`src/rtl/pc_window_gen_pkg.sv`:
```
// -----------------------------------------------------------------------------
// cpu_sizes
//   Shared sizing constants and types for the PC window generator and the
//   blocks that reuse its fetch-block mask (e.g. the branch predictor).
//
//   XLEN          address width in bits
//   INSTR_WINDOW  PC slots presented per cycle (>= 1)
//   FETCH_BYTES   fetch-block / I-cache line size in bytes (power of two, >= 4)
//   RESET_VECTOR  base PC after reset
//   TRAP_VECTOR   redirect target for a misaligned redirect (PC_TRAP_EN builds)
// -----------------------------------------------------------------------------
package cpu_sizes;

  localparam int XLEN         = 32;
  localparam int INSTR_WINDOW = 4;
  localparam int FETCH_BYTES  = 16;

  localparam logic [XLEN-1:0] RESET_VECTOR = 32'h0000_0000;
  localparam logic [XLEN-1:0] TRAP_VECTOR  = 32'h0000_0100;

  // Width of a byte offset inside one fetch block.
  localparam int OFF_W  = $clog2(FETCH_BYTES);
  // Width of a slot count 0..INSTR_WINDOW.
  localparam int SLOT_W = $clog2(INSTR_WINDOW + 1);

  typedef logic [XLEN-1:0]   pc_t;
  typedef logic [SLOT_W-1:0] slot_cnt_t;
  typedef logic [OFF_W-1:0]  blk_off_t;

  typedef enum logic [1:0] {
    BOOT   = 2'd0,
    RUN    = 2'd1,
    BUBBLE = 2'd2
  } pcw_state_e;

endpackage

```
`src/rtl/pc_window_gen_if.sv`:
```
// -----------------------------------------------------------------------------
// pc_window_gen_if
//   Bundle between the PC window generator (slave) and its surroundings
//   (master: redirect logic plus the fetch/decode consumer).
//
//   PC_LD      master->slave  redirect request, loads PC_IN
//   PC_IN      master->slave  redirect target address
//   PC_STALL   master->slave  hold the current window
//   PC_ADV     master->slave  slots consumed this cycle
//   PC_OUT     slave->master  slot addresses, slot i = base + 4*i
//   PC_VALID   slave->master  per-slot valid mask
//   PC_NVALID  slave->master  popcount of PC_VALID
//   PC_TRAP    slave->master  misaligned-redirect pulse (only with PC_TRAP_EN)
// -----------------------------------------------------------------------------
interface pc_window_gen_if;
  import cpu_sizes::*;

  logic                          PC_LD;
  pc_t                           PC_IN;
  logic                          PC_STALL;
  slot_cnt_t                     PC_ADV;
  pc_t [INSTR_WINDOW-1:0]        PC_OUT;
  logic [INSTR_WINDOW-1:0]       PC_VALID;
  slot_cnt_t                     PC_NVALID;
`ifdef PC_TRAP_EN
  logic                          PC_TRAP;

  modport master (
    output PC_LD, PC_IN, PC_STALL, PC_ADV,
    input  PC_OUT, PC_VALID, PC_NVALID, PC_TRAP
  );

  modport slave (
    input  PC_LD, PC_IN, PC_STALL, PC_ADV,
    output PC_OUT, PC_VALID, PC_NVALID, PC_TRAP
  );
`else
  modport master (
    output PC_LD, PC_IN, PC_STALL, PC_ADV,
    input  PC_OUT, PC_VALID, PC_NVALID
  );

  modport slave (
    input  PC_LD, PC_IN, PC_STALL, PC_ADV,
    output PC_OUT, PC_VALID, PC_NVALID
  );
`endif

endinterface

```
`src/rtl/pc_window_gen_mask.sv`:
```
// -----------------------------------------------------------------------------
// pc_window_mask
//   Combinational fetch-block mask. Given the byte offset of a base PC inside
//   its fetch block, marks which of the INSTR_WINDOW consecutive slots stay
//   inside that same block, and counts them.
//
//   blk_off  in   base PC modulo FETCH_BYTES
//   valid    out  slot i valid iff blk_off + 4*i < FETCH_BYTES
//   nvalid   out  number of set bits in valid
//
//   Only the in-block offset is taken: the mask is evaluated before any
//   address wrap, so the upper PC bits never matter.
// -----------------------------------------------------------------------------
module pc_window_mask
  import cpu_sizes::*;
(
  input  blk_off_t                blk_off,
  output logic [INSTR_WINDOW-1:0] valid,
  output slot_cnt_t               nvalid
);

  for (genvar gi = 0; gi < INSTR_WINDOW; gi++) begin : g_slot
    assign valid[gi] = (int'(blk_off) + 4 * gi) < FETCH_BYTES;
  end

  always_comb begin
    nvalid = '0;
    for (int i = 0; i < INSTR_WINDOW; i++) begin
      nvalid = nvalid + slot_cnt_t'(valid[i]);
    end
  end

endmodule

```
`src/rtl/pc_window_gen.sv`:
```
// -----------------------------------------------------------------------------
// pc_window_gen
//   Multi-issue program counter. Holds one base PC and presents INSTR_WINDOW
//   consecutive instruction addresses per cycle; the base advances by the
//   number of slots the consumer actually accepted (saturated to the number
//   of valid slots). A redirect costs one bubble cycle. Windows never cross
//   a FETCH_BYTES boundary.
//
//   PC_CLK    in   clock, rising edge
//   PC_RST_N  in   asynchronous active-low reset
//   pcw       slave modport of pc_window_gen_if (LD/IN/STALL/ADV in,
//             OUT/VALID/NVALID and optional TRAP out)
//
//   Optional build macro PC_TRAP_EN: a misaligned redirect loads TRAP_VECTOR
//   and pulses PC_TRAP during the following (bubble) cycle. Without it the
//   low two bits of the redirect target are simply cleared.
// -----------------------------------------------------------------------------
module pc_window_gen
  import cpu_sizes::*;
(
  input  logic              PC_CLK,
  input  logic              PC_RST_N,
  pc_window_gen_if.slave    pcw
);

  pcw_state_e state_reg, state_next;
  pc_t        base_reg, base_next;

  logic [INSTR_WINDOW-1:0] mask_valid;
  slot_cnt_t               mask_nvalid;
  slot_cnt_t               adv_eff;
  pc_t                     ld_target;

  pc_window_mask u_mask (
    .blk_off (base_reg[OFF_W-1:0]),
    .valid   (mask_valid),
    .nvalid  (mask_nvalid)
  );

  // Redirect target selection.
`ifdef PC_TRAP_EN
  logic ld_misaligned;
  logic trap_reg, trap_next;

  assign ld_misaligned = |pcw.PC_IN[1:0];
  assign ld_target     = ld_misaligned ? TRAP_VECTOR : pcw.PC_IN;
`else
  assign ld_target     = pcw.PC_IN & ~pc_t'(3);
`endif

  // Consumer may over-report; never step past the last valid slot.
  assign adv_eff = (pcw.PC_ADV > mask_nvalid) ? mask_nvalid : pcw.PC_ADV;

  // ---------------------------------------------------------------------------
  // State register
  // ---------------------------------------------------------------------------
  always_ff @(posedge PC_CLK or negedge PC_RST_N) begin
    if (!PC_RST_N) begin
      state_reg <= BOOT;
      base_reg  <= RESET_VECTOR;
    end else begin
      state_reg <= state_next;
      base_reg  <= base_next;
    end
  end

`ifdef PC_TRAP_EN
  // The pulse lines up with the bubble that follows the offending redirect.
  always_ff @(posedge PC_CLK or negedge PC_RST_N) begin
    if (!PC_RST_N) begin
      trap_reg <= 1'b0;
    end else begin
      trap_reg <= trap_next;
    end
  end

  always_comb begin
    trap_next = 1'b0;
    if ((state_reg == RUN || state_reg == BUBBLE) && pcw.PC_LD) begin
      trap_next = ld_misaligned;
    end
  end

  assign pcw.PC_TRAP = trap_reg;
`endif

  // ---------------------------------------------------------------------------
  // Next-state / next-base logic
  // ---------------------------------------------------------------------------
  always_comb begin
    state_next = state_reg;
    base_next  = base_reg;
    case (state_reg)
      BOOT: begin
        state_next = RUN;
      end
      RUN: begin
        if (pcw.PC_LD) begin
          base_next  = ld_target;
          state_next = BUBBLE;
        end else if (!pcw.PC_STALL) begin
          base_next  = base_reg + (pc_t'(adv_eff) << 2);
        end
      end
      BUBBLE: begin
        // Stall does not stretch the bubble; only a fresh redirect does.
        if (pcw.PC_LD) begin
          base_next  = ld_target;
          state_next = BUBBLE;
        end else begin
          state_next = RUN;
        end
      end
      default: begin
        state_next = BOOT;
        base_next  = RESET_VECTOR;
      end
    endcase
  end

  // ---------------------------------------------------------------------------
  // Outputs
  // ---------------------------------------------------------------------------
  // Slot addresses follow the base in every state, including reset and bubble.
  for (genvar gi = 0; gi < INSTR_WINDOW; gi++) begin : g_out
    assign pcw.PC_OUT[gi] = base_reg + pc_t'(4 * gi);
  end

  always_comb begin
    pcw.PC_VALID  = '0;
    pcw.PC_NVALID = '0;
    if (state_reg == RUN) begin
      pcw.PC_VALID  = mask_valid;
      pcw.PC_NVALID = mask_nvalid;
    end
  end

endmodule

```
`src/flat_wrapper.sv`:
```
// flat-port wrapper written by rule: the top's interface ports become plain ports
module pc_window_gen_flat import cpu_sizes::*;
  (PC_CLK, PC_RST_N, pcw_PC_LD, pcw_PC_IN, pcw_PC_STALL, pcw_PC_ADV, pcw_PC_OUT, pcw_PC_VALID, pcw_PC_NVALID);
  pc_window_gen_if pcw_i ();
  input  logic PC_CLK;
  input  logic PC_RST_N;
  input wire logic [$bits(pcw_i.PC_LD)-1:0] pcw_PC_LD;
  input wire logic [$bits(pcw_i.PC_IN)-1:0] pcw_PC_IN;
  input wire logic [$bits(pcw_i.PC_STALL)-1:0] pcw_PC_STALL;
  input wire logic [$bits(pcw_i.PC_ADV)-1:0] pcw_PC_ADV;
  output wire logic [$bits(pcw_i.PC_OUT)-1:0] pcw_PC_OUT;
  output wire logic [$bits(pcw_i.PC_VALID)-1:0] pcw_PC_VALID;
  output wire logic [$bits(pcw_i.PC_NVALID)-1:0] pcw_PC_NVALID;
  assign pcw_i.PC_LD = pcw_PC_LD;
  assign pcw_i.PC_IN = pcw_PC_IN;
  assign pcw_i.PC_STALL = pcw_PC_STALL;
  assign pcw_i.PC_ADV = pcw_PC_ADV;
  assign pcw_PC_OUT = pcw_i.PC_OUT;
  assign pcw_PC_VALID = pcw_i.PC_VALID;
  assign pcw_PC_NVALID = pcw_i.PC_NVALID;
  pc_window_gen u_core (.PC_CLK(PC_CLK), .PC_RST_N(PC_RST_N), .pcw(pcw_i));
endmodule
```
`config.mk`:
```
export PLATFORM = ihp-sg13g2
export DESIGN_NAME = pc_window_gen_flat
export DESIGN_NICKNAME = d
export VERILOG_FILES = /design/src/rtl/pc_window_gen_pkg.sv /design/src/rtl/pc_window_gen_if.sv /design/src/rtl/pc_window_gen_mask.sv /design/src/rtl/pc_window_gen.sv /design/src/flat_wrapper.sv
export SDC_FILE = /design/constraint.sdc
export NUM_CORES = 1
export LEC_CHECK = 0
export BUFFER_PORTS_ARGS = -buffer_cell sg13g2_buf_4
export CAP_MARGIN = 30
export CORE_ASPECT_RATIO = 0.9
export CORE_UTILIZATION = 47
export CTS_BUF_LIST = sg13g2_buf_4 sg13g2_buf_8
export DETAILED_ROUTE_END_ITERATION = 12
export PLACE_DENSITY = 0.81
export SKIP_CTS_REPAIR_TIMING = 1
export SLEW_MARGIN = 20
export SYNTH_ARGS = -nofsm -noshare
export SYNTH_HDL_FRONTEND = slang
export SYNTH_SLANG_ARGS = --single-unit
export TNS_END_PERCENT = 20
```
`constraint.sdc`:
```
create_clock -name PC_CLK -period 1.7 [get_ports PC_CLK]
set_clock_uncertainty 0.05 [all_clocks]
set_input_delay 0.17 -clock PC_CLK [delete_from_list [all_inputs] [get_ports PC_CLK]]
set_output_delay 0.17 -clock PC_CLK [all_outputs]
set_load 0.1 [all_outputs]
```
[Word-level counts from Yosys, hierarchy flattened]
Index checks and enable logic that the tools add are counted.
Operators by class
  add/sub/neg operators: 10
  $mul: 0
  div/mod/pow operators: 0
  order comparisons: 5
  equality and inequality tests: 5
  shift operators: 0
  mux-type cells: 10
  bitwise operators: 1
  reduce and logical (&&, ||, !) cells: 2
Operators by type and width (count)
  2-to-1 mux 32 bit: 3
  one-hot mux 32 bit (3 select lines): 1
  adder 32 x 4 -> 32 bit, second input constant: 2
  adder 32 x 3 -> 32 bit, second input constant: 1
  adder 32 x 5 -> 32 bit: 1
  less-than comparator 5 bit, second input constant: 3
  adder 4 x 4 -> 5 bit, second input constant: 2
  2-to-1 mux 3 bit: 2
  one-hot mux 2 bit (3 select lines): 1
  adder 4 x 3 -> 5 bit, second input constant: 1
  less-than comparator 4 x 5 -> 1 bit, second input constant: 1
  2-to-1 mux 2 bit: 2
  2-to-1 mux 4 bit: 1
  != test 2 bit, second input constant: 2
  adder 2 x 1 -> 3 bit: 1
  adder 3 x 1 -> 3 bit: 1
  greater-than comparator 3 bit: 1
  != test 3 bit, second input constant: 1
  AND reduction 3 bit: 1
  adder 1 x 1 -> 2 bit: 1
  equality test 2 x 1 -> 1 bit, second input constant: 1
  equality test 2 bit, second input constant: 1
  zero test 2 bit: 1
  inverter 1 bit: 1
Word-level totals
  register bits: 34
  latch bits: 0
  memory bits (writable): 0
  memory bits (read-only): 0
  bits of input ports: 39
  output and inout bits: 135
  logic and storage cells: 35
  memories: 0

[Longest topological paths before layout]
Gate-level depths: netlist of the first run.
  word-level depth: 11
  mapped depth: 9

[Hierarchy]
A second synthesis of the first run with hierarchy kept.
Unflattened totals
  cell total of the unflattened synthesis: 609
  area, all modules: 7580.3 um^2
By module, submodules not included
  pc_window_gen: instances 1, cells each 601, area an instance 7516.8 um^2
  pc_window_mask: instances 1, cells each 8, area an instance 63.5 um^2

[Worst setup path before layout of the first run]
Ideal clock, no wire load.
  kind: reg-to-output
  start point: reg u_core.base_reg[3]
  end point: out pcw_PC_NVALID[1]
  data arrival time: 2210 ps
  path slack: -730 ps
  stages on the path, launching flop included: 5
  buffers on the path: 2
  cell sequence: dfrbpq_1 > buf_2 > buf_1 > xnor2_1 > nor2_1
Between the ends
  word-level cells in the longest chain between the ends: 6
  elaborated cells on any way between the ends: 11
RTL lines
  start, declared: line pc_window_gen.sv:27  | pc_t base_reg, base_next;
  start signal, assigned: line pc_window_gen.sv:63  | base_reg <= base_next;
  adder 4 x 3 -> 5 bit: line pc_window_gen_mask.sv:23  | assign valid[gi] = (int'(blk_off) + 4 * gi) < FETCH_BYTES;
  less-than comparator 5 bit: line pc_window_gen_mask.sv:23
  adder 1 x 1 -> 2 bit: line pc_window_gen_mask.sv:29  | nvalid = nvalid + slot_cnt_t'(valid[i]);
  adder 2 x 1 -> 3 bit: line pc_window_gen_mask.sv:29
  adder 3 x 1 -> 3 bit (*): line pc_window_gen_mask.sv:29
  2-to-1 mux 3 bit (*): line pc_window_gen.sv:132  | if (state_reg == RUN) begin
  end, declared: line flat_wrapper.sv:13  | output wire logic [$bits(pcw_i.PC_NVALID)-1:0] pcw_PC_NVALID;
Mark *: on every way between the ends. The rest lies on a longest branch, timed or not.

[Worst setup path in the final report of the first run]
  start point: reg u_core.base_reg[11]
  end point: out pcw_PC_OUT[88]
Between the ends
  word-level cells in the longest chain between the ends: 1
RTL lines
  adder 32 x 4 -> 32 bit: line pc_window_gen.sv:126  | assign pcw.PC_OUT[gi] = base_reg + pc_t'(4 * gi);
  end, declared: line flat_wrapper.sv:11  | output wire logic [$bits(pcw_i.PC_OUT)-1:0] pcw_PC_OUT;
No other way between the ends.

==> results_dict.tcl, run 1 <==
set metrics [dict create \
    finalCoreUtilization_pct 69.84 \
    grt_max_degree 9 \
    vias 4955 \
    drv_fanout 0 \
    n_antenna_cell 0 \
    wl_mm 22.93 \
    outcome "complete, but fails checks" \
    finalSetupViolCount 28 \
    synth.area.top_cells "dfrbpq_1, xnor2_1, nor2_1" \
    hp-start "pcw_PC_IN[21]" \
    io_pins 174 \
    yosysWarningCount 1 \
    slew_viol_final 0 \
    layout.nets 817 \
    fp.dieW_um 164.9 \
    layout_commonest_cell "buf_4" \
    drt-initial-drc-count 432 \
    powerDensity_nw_per_um2 1180 \
    coreArea_um2 14700 \
    n_tap_cell 0 \
    min_to "u_core.base_reg[21]" \
    top_usage_layer "Metal2" \
    max_freq_ghz 0.5418 \
    cts_tree "built" \
    crit_type "reg -> out" \
    worst_pin_slew_ps 329.4 \
    p_leak_nw 374.9 \
    drive_above_1_share_pct 32.14 \
    cp.required_ps 1480 \
    initial_utilization_pct 48.57 \
    rsz0062_at_grt "true" \
    drv_cap 0 \
    rows 30 \
    largest_register_ffs 30 \
    fin_tns_setup_ps -1164 \
    setup_ws_ps -145.9 \
    syn-cell-area_um2 7138 \
    port_buffers 163 \
    numCtsBuffers 9 \
    fin_crit_ps 1846 \
    clk_pin_slew_ps 40 \
    die-area_um2 25050 \
    drc 0 \
    crit_arrival_ps 1630 \
    hold_violations 0 \
    reg2reg_from "u_core.base_reg[21]" \
    drtAntennaViolNets 0 \
    cts_buffer_depth 2 \
    violations "negative setup slack" \
    fp.dieH_um 151.9 \
    syn_to_final_growth_pct 43.80 \
    gp_congestion 0.5717 \
    firstDrtPassIters 5 \
    hold_path_class "in -> reg" \
    min_path_cells 3 \
    synthDistinctLibCells 33 \
    cts.sinks 32 \
    power_mw 12.11 \
    ir_worst_vdd_mv 22.54 \
    wl_per_cell_um 29.35 \
    finalCritPeriodShare_pct 108.6 \
    antenna_found_initial 0 \
    grt_first_pass_wirelength_mm 32.81 \
    grt_util_metal4_pct 0.7214 \
    r2r_cells 7 \
    yosys.area.top_type_share_pct 21.96 \
    start_kind "register" \
    via_per_inst 6.344 \
    crit_path_end_kind "primary output" \
    yosysTopAreaCell "dfrbpq_1" \
    layout_common_cells "buf_4, buf_1, xnor2_1" \
    first_global_vias 4719 \
    grt-ovfl-total 0 \
    yosysSeqAreaShare_pct 21.96 \
    avgSynthCellArea_um2 12.59 \
    use_metal2_pct 27.12 \
    r2r_end "u_core.base_reg[30]" \
    relSlewSlack_pct 86.86 \
    cts_max_level 3 \
    rrSetupSlack_ps 80 \
    clkLatencyLatePin_ps 230 \
    crit_path_max_fanout 8 \
    ys_ff_latch 32 \
    ys.flop_type "dfrbpq_1" \
    syn_inst 567 \
    fillers 710 \
    dp_hpwl_mm 18.24 \
    track_usage_pct 11.34 \
    hold-worst-slack_ps 76.63 \
    use_metal3_pct 18.32 \
    clockRootBuffer "buf_4" \
]
-- metrics by stage --
step,area (µm²),instances,setup WS [ps]
floorplan,7354,574,-449.3
global placement,9424,749,69.95
detailed placement,9424,749,22.73
CTS,9582,763,-228.6
global route,10260,781,-264.1
finish,10260,781,-145.9
-- layout make-up --
type	instances	area, µm²	share of cell area [%]
inverter	17	97.98	0.9546
sequential	32	1611	15.70
clock inverter	5	27.22	0.2652
tie	8	58.06	0.5657
timing repair buffer	267	3631	35.37
multi-input combinational	443	4708	45.87
clock buffer	9	130.6	1.273
-- cells by family after synthesis --
group	synth area share (%)
DFF	21.96
xor gates and xnor gates	17.90
muxes	1.017
buffers and inverters	13.42
AOI/OAI and AO/OA	14.94
and+or+nand+nor	30.66
other	0.1017
-- power breakdown --
part | total (mW) | internal (mW) | switching (mW)
clock network | 0.404 | 0.203 | 0.201
registers | 1.87 | 1.55 | 0.327
logic | 9.83 | 2.77 | 7.06
total | 12.1 | 4.52 | 7.59
-- worst max-delay path, cell delays in order (launching register included) --
cell and delay, ps:
dfrbpq_2 200, nand4_1 130, buf_4 130, nor4_2 200, buf_2 150, nand2_1 110, nor2_1 110, xor2_1 200
buf_8 160
-- worst max path at each step --
stage,start,endpoint,slack (ps)
2_1_floorplan,u_core.base_reg[11],pcw_PC_OUT[58],-450
3_3_place_gp,u_core.base_reg[11],pcw_PC_OUT[61],70
3_5_place_dp,u_core.base_reg[11],pcw_PC_OUT[61],20
4_1_cts,u_core.base_reg[11],pcw_PC_OUT[61],-230
5_1_grt,u_core.base_reg[11],pcw_PC_OUT[88],-260
6_report,u_core.base_reg[11],pcw_PC_OUT[88],-150
-- per-layer routing --
layer   share of wire [%]  routed length [µm]  vias to the layer above
Metal3                 43                9896                      282
Metal5               0.37                  84                        -
Metal1                  -                   -                     2341
Metal4                6.9                1576                       12
Metal2                 50               11370                     2320
-- synth_stat cells (5+ instances only) --
cell,n
a221oi_1,7
nand4_1,21
buf_8,15
nand3_1,29
a21o_1,8
dfrbpq_1,32
o21ai_1,45
inv_1,17
nor3_1,14
buf_2,9
xnor2_1,60
and2_1,21
xor2_1,28
buf_1,45
nor2b_1,5
and4_1,7
nand2b_1,9
a22oi_1,21
nand2_1,53
a21oi_1,25
nor2_1,64
Note: power is estimated with default switching activity, not from simulation.
==> run 2, diff against run 1 <==
Settings changed: PLACE_DENSITY 0.81 to 0.84.
Clock period 1.7 ns to 1.51 ns, I/O delays scaled along.
==> run 2 against run 1 <==
Compared with the run above: the flow still finishes with violations (negative setup slack); combinational power grew 19%; setup slack got worse by 180 ps; sequential share of layout area down 0.89 points; sequential power up 9%; worst hold slack worse by 33 ps.
==> results_dict.tcl, run 2 (synthesis results as in run 1) <==
set metrics [dict create \
    outcome "complete, but fails checks" \
    violations "negative setup slack" \
    drive_above_1_share_pct 35.46 \
    finalSetupViolCount 68 \
    numCtsBuffers 9 \
    syn_to_final_growth_pct 52.64 \
    rsz0062_at_grt "true" \
    antenna_found_initial 0 \
    cts_buffer_depth 2 \
    largest_register_ffs 30 \
    die-area_um2 25050 \
    coreArea_um2 14700 \
    rows 30 \
    cts_tree "built" \
    finalCoreUtilization_pct 74.14 \
    via_per_inst 6.452 \
    grt-ovfl-total 0 \
    crit_path_max_fanout 8 \
    fp.dieH_um 151.9 \
    track_usage_pct 11.54 \
    finalCritPeriodShare_pct 121.3 \
    ir_worst_vdd_mv 13.63 \
    critPathCapture "pcw_PC_OUT[126]" \
    cts_max_level 3 \
    p_seq_share_pct 14.4 \
    clockRootBuffer "buf_4" \
    initial_utilization_pct 48.57 \
    crit_type "reg -> out" \
    layout_commonest_cell "buf_4" \
    layout.nets 852 \
    cp.required_ps 1310 \
    hold_violations 0 \
    p_leak_nw 358.0 \
    reg2reg_from "u_core.base_reg[8]" \
    finalNonFillerCells 815 \
    gp_congestion 0.5820 \
    dp_hpwl_mm 18.55 \
    post-place-cells 777 \
    internal_power_mw 5.459 \
    relSlewSlack_pct 85.45 \
    slew_viol_final 0 \
    max_freq_ghz 0.5459 \
    hold_path_class "in -> reg" \
    port_buffers 163 \
    setup_ws_ps -321.8 \
    layout_common_cells "buf_4, buf_1, buf_8" \
    clkLatencyLatePin_ps 230 \
    wl_per_cell_um 30.11 \
    io_pins 174 \
    grt_first_pass_wirelength_mm 33.35 \
    crit_path_end_kind "primary output" \
    drv_cap 0 \
    p_comb_share_pct 82.4 \
    powerDensity_nw_per_um2 1300 \
    clk_pin_slew_ps 40 \
    drtAntennaViolNets 0 \
    fillers 626 \
    start_kind "register" \
    fin_tns_setup_ps -11160 \
    fp.dieW_um 164.9 \
    cts.sinks 32 \
    power_mw 14.16 \
    vias 5258 \
    crit_start "u_core.base_reg[8]" \
    drc 0 \
    crit_arrival_ps 1630 \
    n_antenna_cell 0 \
    clockPowerShare_pct 3.2 \
    switchingPower_mw 8.705 \
    drv_fanout 0 \
    first_global_vias 4809 \
    grt_max_degree 9 \
    worst_pin_slew_ps 364.8 \
    swShare_pct 61.46 \
    r2r_end "u_core.base_reg[30]" \
    rrSetupSlack_ps -80 \
    drt-initial-drc-count 598 \
    fin_crit_ps 1832 \
    wl_mm 24.54 \
    r2r_cells 8 \
    n_tap_cell 0 \
    firstDrtPassIters 5 \
]
==> run 2: cell types whose count changed in the layout (fill, tap and decap cells not counted), moves of 8 or more <==
cell and change:
buf_8 +26, buf_2 +12, nand2_2 +8, nand2_1 -8
buf_4 -20, buf_1 +17
==> run 2: critical path: stages, from the launching register on <==
cell      delay, ps
dfrbpq_2        210
nand4_1         180
buf_4           150
nor4_2          150
buf_2           130
nand2_2         100
buf_1           100
nor2_2           80
xnor2_1         150
buf_8           150
==> run 2: worst min-delay path by stage <==
stage          depth (start not counted)                   to     startpoint  slack, ps
6_report                               3  u_core.base_reg[24]  pcw_PC_IN[24]         40
5_1_grt                                3  u_core.base_reg[24]  pcw_PC_IN[24]         20
4_1_cts                                3  u_core.base_reg[21]  pcw_PC_IN[21]         30
3_5_place_dp                           3  u_core.base_reg[21]  pcw_PC_IN[21]        270
3_3_place_gp                           3  u_core.base_reg[21]  pcw_PC_IN[21]        260
2_1_floorplan                          0  u_core.base_reg[27]       PC_RST_N        200
==> run 2: power groups by stage <==
stage	registers, mW	clock network (mW)	logic, mW
after floorplan	3.11	0	7.05
after global placement	2.02	0	10.4
after detailed placement	2.03	0	10.6
after CTS	2.02	0.450	10.6
after global routing	2.07	0.490	12.1
final	2.04	0.457	11.7
==> run 2: through the flow <==
step                      instance area, µm²  setup WS [ps]  hold slack [ps]
final                                  10900         -321.8            43.83
after global routing                   10900         -423.9            21.42
after CTS                               9850         -296.6            34.60
after detailed placement                9698         -50.16            271.2
after global placement                  9698         -8.525            264.4
after floorplan                         7390         -620.2            196.6
==> run 2: cell type report <==
cell class,instances,area [µm²],share of cell area [%]
Sequential cell,32,1613,14.80
Inverter,17,97.98,0.8992
Clock buffer,9,130.6,1.199
Tie cell,8,58.06,0.5329
Timing Repair Buffer,302,4186,38.42
Clock inverter,4,21.77,0.1998
Multi-Input combinational cell,443,4788,43.95
==> run 2: layer usage <==
layer / track usage [%] / share of wire (%) / routed length [µm] / vias up
Metal4: 0.4751 / 9.4 / 2304 / 6
Metal5: 0 / 0.13 / 31 / -
Metal3: 17.84 / 42 / 10240 / 377
Metal1: - / - / - / 2415
Metal2: 28.84 / 49 / 11960 / 2460
==> run 3, diff against run 2 <==
Settings changed: CORE_UTILIZATION 47 to 48, PLACE_DENSITY 0.84 to 0.8, SETUP_SLACK_MARGIN set to 0.02.
==> run 3 against run 2 <==
Compared with the run above: global-route usage is 0.39 points higher; final area increased by 1.0%; largest cell class unchanged; via count is 1.9% lower; critical endpoint unchanged; the run still ends with negative setup slack unresolved; largest power group unchanged; critical path type unchanged; clock power is 0.9% higher; sequential power about the same.
==> results_dict.tcl, run 3 (synthesis results as in run 1) <==
set metrics [dict create \
    crit_path_max_fanout 4 \
    crit_type "reg -> out" \
    slew_viol_final 0 \
    grt-ovfl-total 0 \
    n_antenna_cell 0 \
    crit_path_end_kind "primary output" \
    wl_per_cell_um 29.00 \
    finalCoreUtilization_pct 75.73 \
    drt-initial-drc-count 598 \
    stdcell_area_um2 11010 \
    drv_cap 0 \
    setup_ws_ps -373.4 \
    die-area_um2 24640 \
    violations "negative setup slack" \
    io_pins 174 \
    rsz0062_at_grt "true" \
    wl_mm 23.72 \
    ir_worst_vdd_mv 16.67 \
    cp.required_ps 1310 \
    port_buffers 163 \
    grt_first_pass_wirelength_mm 33.16 \
    start_kind "register" \
    drive_above_1_share_pct 36.43 \
    vias 5157 \
    hold_path_class "in -> reg" \
    fin_tns_setup_ps -10050 \
    relSlewSlack_pct 88.34 \
    placed_area_um2 9705 \
    largest_register_ffs 30 \
    rows 30 \
    numCtsBuffers 9 \
    layout.nets 855 \
    layout_common_cells "buf_4, buf_1, buf_8" \
    firstDrtPassIters 5 \
    r2r_cells 8 \
    layout_commonest_cell "buf_4" \
    clk_pin_slew_ps 40 \
    fp.dieH_um 150.7 \
    outcome "complete, but fails checks" \
    n_tap_cell 0 \
    finalCritPeriodShare_pct 124.7 \
    finalNonFillerCells 818 \
    clockRootBuffer "buf_4" \
    finalSetupViolCount 63 \
    clkLatencyLatePin_ps 240 \
    worst_pin_slew_ps 292.3 \
    fp.dieW_um 163.5 \
    via_per_inst 6.304 \
    cts_buffer_depth 2 \
    post-place-cells 780 \
    crit_arrival_ps 1680 \
    antenna_found_initial 0 \
    cts.sinks 32 \
    track_usage_pct 11.93 \
    first_global_vias 4787 \
    power_mw 14.26 \
    dp_hpwl_mm 18.27 \
    hold_violations 0 \
    fin_crit_ps 1883 \
    p_leak_nw 348.3 \
    cts_tree "built" \
    max_freq_ghz 0.5310 \
    drtAntennaViolNets 0 \
    fillers 588 \
    cts_max_level 3 \
    syn_to_final_growth_pct 54.19 \
    coreArea_um2 14530 \
    powerDensity_nw_per_um2 1295 \
    gp_congestion 0.5822 \
    grt_max_degree 9 \
    initial_utilization_pct 49.11 \
    min_path_cells 3 \
    drc 0 \
    drv_fanout 0 \
]
## run 3: cell count changes in the layout (fill, tap and decap cells not counted), sizes merged
cell and change:
buf +3
## run 3: where the power goes
| group | switching (mW) | internal [mW] | total [mW] |
|---|---|---|---|
| logic | 8.13 | 3.60 | 11.7 |
| clock network | 0.235 | 0.226 | 0.461 |
| registers | 0.327 | 1.74 | 2.07 |
## run 3: area by class of cell
type | count | area, µm² | area share, %
sequential | 32 | 1613 | 14.66
timing repair buffer | 305 | 4289 | 38.97
clock inverter | 4 | 21.77 | 0.1978
inverter | 17 | 97.98 | 0.8902
clock buffer | 9 | 130.6 | 1.187
tie | 8 | 58.06 | 0.5275
multi-input combinational | 443 | 4795 | 43.57
## run 3: stage by stage
stage,worst slack [ps],hold slack [ps]
after global placement,11.76,266.7
after detailed placement,-41.81,275.5
after floorplan,-620.2,196.6
after CTS,-311.9,24.77
final,-373.4,30.19
after global routing,-457.5,5.387
## run 3: path summary, 6_finish.rpt
check | startpoint | to | slack, ps
max | u_core.base_reg[15] | pcw_PC_OUT[126] | -370
min | pcw_PC_IN[24] | u_core.base_reg[24] | 30
max reg2reg | u_core.base_reg[15] | u_core.base_reg[30] | -140
min reg2reg | u_core.base_reg[23] | u_core.base_reg[23] | 330
max in group asynchronous | PC_RST_N | u_core.base_reg[14] | 1020
min in group asynchronous | PC_RST_N | u_core.base_reg[4] | 80
## run 3: layer usage
metal   up-vias  wire length [µm]  part of all wire [%]  GRT usage, %
Metal1     2425                 -                     -             -
Metal2     2409             11890                    50         30.26
Metal3      312             10070                    42         18.66
Metal4       11              1693                   7.1        0.1896
Metal5        -                68                  0.29             0
## run 3: worst max-delay path, stage by stage (launching register included)
cell and delay [ps]:
dfrbpq_2 200, nand4_1 210, buf_2 140, nor4_2 240, nand2_2 170, buf_1 110, nor2_2 60, xnor2_1 150
buf_8 150
